<file path="src/rtl/switch_config_loader.sv">
// switch_config_loader
//
// Loads a 16-entry crosspoint map (one 4-bit input-port index per switch
// output) into a shadow store. The map is streamed in order, output 0 first.
// Once all 16 entries are in, the whole shadow map is copied into the active
// map on a single edge, so every select changes together.
//
// Ports
//   clk_i         sole clock, rising edge
//   rst_i         synchronous active-high reset
//   start_i       request to begin loading a new map (ignored while busy)
//   abort_i       cancel a load in progress (LOAD state only)
//   cfg_valid_i   cfg_data_i carries a map entry
//   cfg_data_i    input-port index for output load_idx_o
//   cfg_ready_o   loader accepts cfg_data_i this cycle
//   sel0_o..15_o  registered active crosspoint selects
//   busy_o        state is not IDLE
//   done_o        one-cycle pulse when a new map becomes active
//   aborted_o     one-cycle pulse when a load is cancelled
//   load_idx_o    index of the next entry to be written
module switch_config_loader #(
    parameter bit IDENTITY_RESET = 1'b1
) (
    input  logic       clk_i,
    input  logic       rst_i,
    input  logic       start_i,
    input  logic       abort_i,
    input  logic       cfg_valid_i,
    input  logic [3:0] cfg_data_i,
    output logic       cfg_ready_o,
    output logic [3:0] sel0_o,
    output logic [3:0] sel1_o,
    output logic [3:0] sel2_o,
    output logic [3:0] sel3_o,
    output logic [3:0] sel4_o,
    output logic [3:0] sel5_o,
    output logic [3:0] sel6_o,
    output logic [3:0] sel7_o,
    output logic [3:0] sel8_o,
    output logic [3:0] sel9_o,
    output logic [3:0] sel10_o,
    output logic [3:0] sel11_o,
    output logic [3:0] sel12_o,
    output logic [3:0] sel13_o,
    output logic [3:0] sel14_o,
    output logic [3:0] sel15_o,
    output logic       busy_o,
    output logic       done_o,
    output logic       aborted_o,
    output logic [3:0] load_idx_o
);

    typedef enum logic [1:0] {
        StIdle,
        StLoad,
        StCommit
    } state_e;

    state_e     state_q;
    logic [3:0] load_idx_q;
    logic       ready_q;
    logic       busy_q;
    logic       done_q;
    logic       aborted_q;
    logic [3:0] shadow_q [16];
    logic [3:0] active_q [16];

    // All outputs are plain registers; ready/busy are tracked alongside the
    // state so no output decodes the state combinationally.
    always_ff @(posedge clk_i) begin
        if (rst_i) begin
            state_q    <= StIdle;
            load_idx_q <= 4'd0;
            ready_q    <= 1'b0;
            busy_q     <= 1'b0;
            done_q     <= 1'b0;
            aborted_q  <= 1'b0;
            for (int k = 0; k < 16; k++) begin
                shadow_q[k] <= IDENTITY_RESET ? 4'(k) : 4'd0;
                active_q[k] <= IDENTITY_RESET ? 4'(k) : 4'd0;
            end
        end else begin
            done_q    <= 1'b0;
            aborted_q <= 1'b0;
            unique case (state_q)
                StIdle: begin
                    // abort has no meaning here, so start always wins
                    if (start_i) begin
                        state_q    <= StLoad;
                        load_idx_q <= 4'd0;
                        ready_q    <= 1'b1;
                        busy_q     <= 1'b1;
                    end
                end
                StLoad: begin
                    // abort beats a coincident data beat; the beat is dropped
                    if (abort_i) begin
                        state_q    <= StIdle;
                        load_idx_q <= 4'd0;
                        ready_q    <= 1'b0;
                        busy_q     <= 1'b0;
                        aborted_q  <= 1'b1;
                    end else if (cfg_valid_i) begin
                        shadow_q[load_idx_q] <= cfg_data_i;
                        load_idx_q           <= load_idx_q + 4'd1;  // 15 wraps to 0
                        if (load_idx_q == 4'd15) begin
                            state_q <= StCommit;
                            ready_q <= 1'b0;
                        end
                    end
                end
                StCommit: begin
                    // Whole-map copy on one edge: all selects switch together.
                    active_q <= shadow_q;
                    state_q  <= StIdle;
                    busy_q   <= 1'b0;
                    done_q   <= 1'b1;
                end
                default: begin
                    state_q <= StIdle;
                    ready_q <= 1'b0;
                    busy_q  <= 1'b0;
                end
            endcase
        end
    end

    assign cfg_ready_o = ready_q;
    assign busy_o      = busy_q;
    assign done_o      = done_q;
    assign aborted_o   = aborted_q;
    assign load_idx_o  = load_idx_q;

    assign sel0_o  = active_q[0];
    assign sel1_o  = active_q[1];
    assign sel2_o  = active_q[2];
    assign sel3_o  = active_q[3];
    assign sel4_o  = active_q[4];
    assign sel5_o  = active_q[5];
    assign sel6_o  = active_q[6];
    assign sel7_o  = active_q[7];
    assign sel8_o  = active_q[8];
    assign sel9_o  = active_q[9];
    assign sel10_o = active_q[10];
    assign sel11_o = active_q[11];
    assign sel12_o = active_q[12];
    assign sel13_o = active_q[13];
    assign sel14_o = active_q[14];
    assign sel15_o = active_q[15];

endmodule
</file>
<file path="config.mk">
export PLATFORM = asap7
export DESIGN_NAME = switch_config_loader
export DESIGN_NICKNAME = d
export VERILOG_FILES = /design/src/rtl/switch_config_loader.sv
export SDC_FILE = /design/constraint.sdc
export NUM_CORES = 1
export LEC_CHECK = 0
export BUFFER_PORTS_ARGS = -buffer_cell BUFx2_ASAP7_75t_R
export CAP_MARGIN = 5
export CELL_PAD_IN_SITES_DETAIL_PLACEMENT = 0
export CELL_PAD_IN_SITES_GLOBAL_PLACEMENT = 1
export CORE_UTILIZATION = 28
export CORNER = TC
export DETAILED_ROUTE_END_ITERATION = 6
export PLACE_DENSITY_LB_ADDON = 0.1
export SYNTH_ARGS = -nofsm -noshare
export SYNTH_HDL_FRONTEND = slang
export SYNTH_SLANG_ARGS = --single-unit
</file>
<file path="constraint.sdc">
# times in ps, capacitances in fF
create_clock -name clk_i -period 250 [get_ports clk_i]
set_clock_uncertainty 20 [all_clocks]
set_input_delay 50 -clock clk_i [delete_from_list [all_inputs] [get_ports clk_i]]
set_output_delay 50 -clock clk_i [all_outputs]
set_load 5 [all_outputs]
</file>
Word-level counts from Yosys, hierarchy flattened --
Cells that the tools add are included.
Storage, ports and cells: logic and storage cells 82, register bits after elaboration 138, input port bits 9
Cells by class: muxes and demuxes 21, reduce and logical (&&, ||, !) cells 9, equal/unequal tests 7, order comparisons 2, bitwise operators 4, add/subtract/negate cells 1
Operator list (count):
- $bwmux W64 | 1
- $demux W4 S4 | 1
- $mux W4 | 4
- $reduce_and A3 Y1 | 3
- $mux W2 | 4
- $pmux W4 S2 | 1
- $mux W1 | 7
- $ne A3 B3 Y1 const B | 2
- $ge A5 B5 Y1 const B | 1
- $lt A5 B1 Y1 const B | 1
- $not A4 Y5 | 1
- $add A4 B1 Y4 const B | 1
- $eq A4 B4 Y1 const B | 1
- $ne A2 B2 Y1 const B | 2
- $pmux W2 S2 | 1
- $reduce_and A4 Y1 | 1
- $not A1 Y1 | 3
- $pmux W1 S3 | 1
- $eq A2 B1 Y1 const B | 1
- $eq A2 B2 Y1 const B | 1
- $logic_not A2 Y1 | 1
- $pmux W1 S2 | 1
- $reduce_and A2 Y1 | 1
- $reduce_bool A2 Y1 | 1
- other kinds (2) | 2

Depth between registers and ports, before layout --
depth in word-level cells 6, gate-level depth with buffers 6

Worst setup path after synthesis --
OpenSTA, ideal clock, no wires.
path kind reg-to-reg, from register load_idx_q[3], in the netlist load_idx_o[3], to register shadow_q[28] (netlist name), path slack -12.0 ps, library setup time 20.2 ps, period minus slack after synthesis 262.0 ps, stages on the path, launching flop included 7, arrival 221.8 ps, required time 209.8 ps, cell sequence DFFHQNx1 > BUFx3 > INVx2 > AND5x1 > BUFx3 > AO21x1 > OA211x2
On the way: longest elaborated chain between the ends 6, elaborated cells between the ends (all ways) 7, those cells by class 2 x order compare; 3 x mux; 1 x bitwise; 1 x reduce/logical
Ends and longest elaborated chain:
- start: declaration | line 60 | logic [3:0] load_idx_q;
- start signal: assignment | line 105 | load_idx_q <= load_idx_q + 4'd1;
- $not A4 Y5 (not written as such) (*) | line 104 | shadow_q[load_idx_q] <= cfg_data_i;
- $ge A5 B5 Y1 (not written as such) / $lt A5 B1 Y1 (equally long branches) | line 104
- $logic_and A1 B1 Y1 (not written as such) | line 104
- $mux W4 (not written as such) | line 104
- $demux W4 S4 (*) | line 104
- $bwmux W64 (*) | line 104
- end signal: indexed assignment | line 79 | shadow_q[k] <= IDENTITY_RESET ? 4'(k) : 4'd0;
- end signal: indexed assignment | line 104
- end: declaration | line 65 | logic [3:0] shadow_q [16];
Every way passes the cells marked *; elsewhere a longest branch is shown, timed or not. A chain may end at the register's enable or synchronous reset.

Worst setup path after layout --
from register load_idx_q[1], in the netlist load_idx_o[1], to output port load_idx_o[1]
RTL lines:
- end: declaration | line 50 | output logic [3:0] load_idx_o
No word-level cell between the ends.

==> results by group <==
Critical path
  • WP data required: 180 ps
  • Max incr delay on CP: around 58 ps
  • Worst path arrival time: between 200 and 250 ps
  • Worst setup EP type: output port
  • Startpoint types: register
  • Critical path's top delay family: buffers and inverters
  • Slowest-stage cell, CP: DFFHQNx1
  • CP most frequent cell: BUFx6f
  • Critical path type: register to output port
  • Largest fanout on the critical path: 2
  • Buf/Inv on CP: 4
  • CP Cell Sequence: BUFx6f -> INVx4 -> BUFx6f -> BUFx6f

Cells and area
  • Largest register by flop count: shadow_q
  • Area Growth Syn to Fin: 31.14%
  • Largest register FFs: between 60 and 70
  • Antenna cells: 0
  • Net count, final: between 800 and 900
  • Final core occ: between 30% and 40%
  • Share of post-route cells with drive strength above 1: between 40% and 50%

Place
  • GP Congestion: between 0.5 and 0.6
  • I/O Buffers: 80
  • Post-DP HPWL: 1506 um

Timing
  • Tcrit/Tclk final: 110.5%
  • Final WS setup: -26.18 ps
  • Final Setup Violations: 47
  • Max-Slew Margin vs Limit: 75.89%
  • Min cycle time layout: 276.2 ps
  • Final Max Tran Viols: 0
  • Fmax: approximately 3600 MHz
  • Worst slew pin tran: between 70 and 80 ps
  • Final hold vios: 0
  • RSZ-0062 raised after global routing: yes

Power and ir drop
  • Tot Pwr: 1432 uW
  • Maximum vdd ir drop: slightly above 0.004 V
  • PD cells: 12540 mW/mm^2
  • P_leak: 0.1350 uW

Floorplan
  • Die area: around 390 sq um
  • Core Rows: 65
  • Die width: approximately 20 um
  • IO Pins: 81
  • Die extent in y: 19.64 um
  • Core Area: approximately 310 sq um
  • Starting density of the core: ~28%

CTS
  • TritonCTS Sinks: between 100 and 150
  • CTS Buffer Depth: 2
  • Clock slew at reported path FFs: 15 ps
  • H-tree Lvls: 4
  • CTS tree: done
  • Clk Latency, worst-skew pair: between 80 and 90 ps
  • Root buffer cell: BUFx4
  • Num CTS Buffers: 17

Yosys
  • Gate Count Post-Synth: around 690
  • Most frequent cells after synthesis: DFFHQNx1 (138), AO21x1 (128), INVx1 (105), NAND2x1 (88), OA211x2 (65)
  • Syn avg cell area: roughly 0.13 sq um
  • Yosys top cell area share: between 40% and 50%
  • Prevailing post-synth register cell: DFFHQNx1
  • Sequential-to-total area share from yosys stat: 46.21%
  • Ys Warns: 1
  • Count of state elements after synthesis: around 140
  • Syn Nets: 700
  • Async SR Flop Fraction: 0%
  • Mapped Area: between 80 and 90 sq um
  • Top cells by area, synth: DFFHQNx1 (46%), AO21x1 (13%), NAND2x1 (8.8%)
  • Post-synth top area cell: DFFHQNx1
  • Library cells used by synthesis: 27
  • Top-count cell post-synth: DFFHQNx1

Route
  • Pre-antenna DRT Iters: 4
  • M3 routed WL: about 1100 um
  • Final ANT Viol Nets: 0
  • Routed M4 length: approximately 130 um
  • Total wire length: between 2000 and 2500 um
  • DR vias/cell: around 6.7
  • Number of remaining DRC errors: 0
  • 1st-iter DRT viols: 104
  • Wire length on M2: 1030 um
  • Total vias in the final route: between 6000 and 7000
  • Drt wl/cell: around 2.3 um

Worst hold path
  • Hold Path Class: primary input to register

Global routing
  • Total track usage: 7.070%
  • First-pass GRT wire length: ~3400 um
  • Grt ovf: 0
  • Vias in the first global route: about 6000
  • Pin count of the biggest net entering global routing: between 40 and 50

Outcome
  • Failing checks: setup timing
  • Status: finished with violations

Job
  • Number of max-cap violations: 0
report_power, final:
part / internal, uW / switching, uW / leakage [uW]
clock network: 395 / 275 / 0.00762
logic: 40.6 / 58.5 / 0.0976
registers: 660 / 2.88 / 0.0298
total: 1100 / 336 / 0.135
path summary, 6_finish.rpt:
kind	endpoint	depth (start not counted)	startpoint	slack, ps
worst max register to register	shadow_q[2]$_SDFFE_PP1P_	6	load_idx_o[1]$_SDFFE_PP0P_	-25
worst min register to register	shadow_q[23]$_SDFFE_PP1P_	3	shadow_q[23]$_SDFFE_PP1P_	45
worst max-delay path	load_idx_o[1]	4	load_idx_o[1]$_SDFFE_PP0P_	-26
worst min-delay path	shadow_q[43]$_SDFFE_PP0P_	2	cfg_data_i[3]	3
worst register-to-register path, delay by kind of cell, from the launching register on:
kind | cells | stage delay, ps
buf+inv | 2 | 53
compound gates | 1 | 23
flops | 1 | 57
simple gates | 3 | 116
cells in the final DEF, fill, tap and decap left out, drive strengths merged, types with 5 or more instances in the layout:
cell type	n
OA21	20
OR3	19
INV	115
AND5	6
NOR2	5
OA211	65
NAND2	88
AO21	132
OR2	16
DFFHQN	138
BUF	224
AND2	5
OR5	5
AND3	8
OR4	8
metal layers:
metal  global-route usage, %  share of wire (%)
M2                     17.31                 46
M6                         0                  0
M7                         0                  0
M5                     1.728                2.1
M3                     13.60                 47
M4                     1.786                5.7
through the flow:
step                      hold WS (ps)  cell area (sq um)  worst slack [ps]  TNS (ps)  cells
after floorplan                  33.60              87.38            -4.223    -56.46    691
after global placement           44.35              98.25            -20.70     -1378    899
after detailed placement         44.91              98.25            -22.66     -1509    899
after global routing            0.3357              114.2            -34.67    -916.8    998
final                            2.638              114.2            -26.18    -425.6    998
after CTS                       0.4516              109.3            -28.55    -454.9    961
cell families (layout without fill, tap and decap cells):
family	count (synthesis)	in the layout	synth area share (%)
buffers and inverters	164	339	10.51
AOI/OAI and AO/OA	228	228	25.88
DFF	138	138	46.21
and+or+nand+nor	161	163	17.39
layout make-up:
type	count	area [sq um]
clock buffer	25	4.709
timing repair buffer	199	20.46
fill	1547	194.7
tap	130	3.791
inverter	108	4.957
clock inverter	7	0.6124
sequential	138	40.26
multi-input combinational	391	39.42
what timing repair did:
item | CTS | global route
endpoints found under the hold margin | 8 | 0
hold buffers | 3 | 0
pin swaps | 27 | 20
cloned | 6 | 2
gates resized for setup | 86 | 65
setup buffers | 22 | 39
setup endpoints to repair | 157 | 159
No activity file was read; power rests on OpenSTA's default activity.
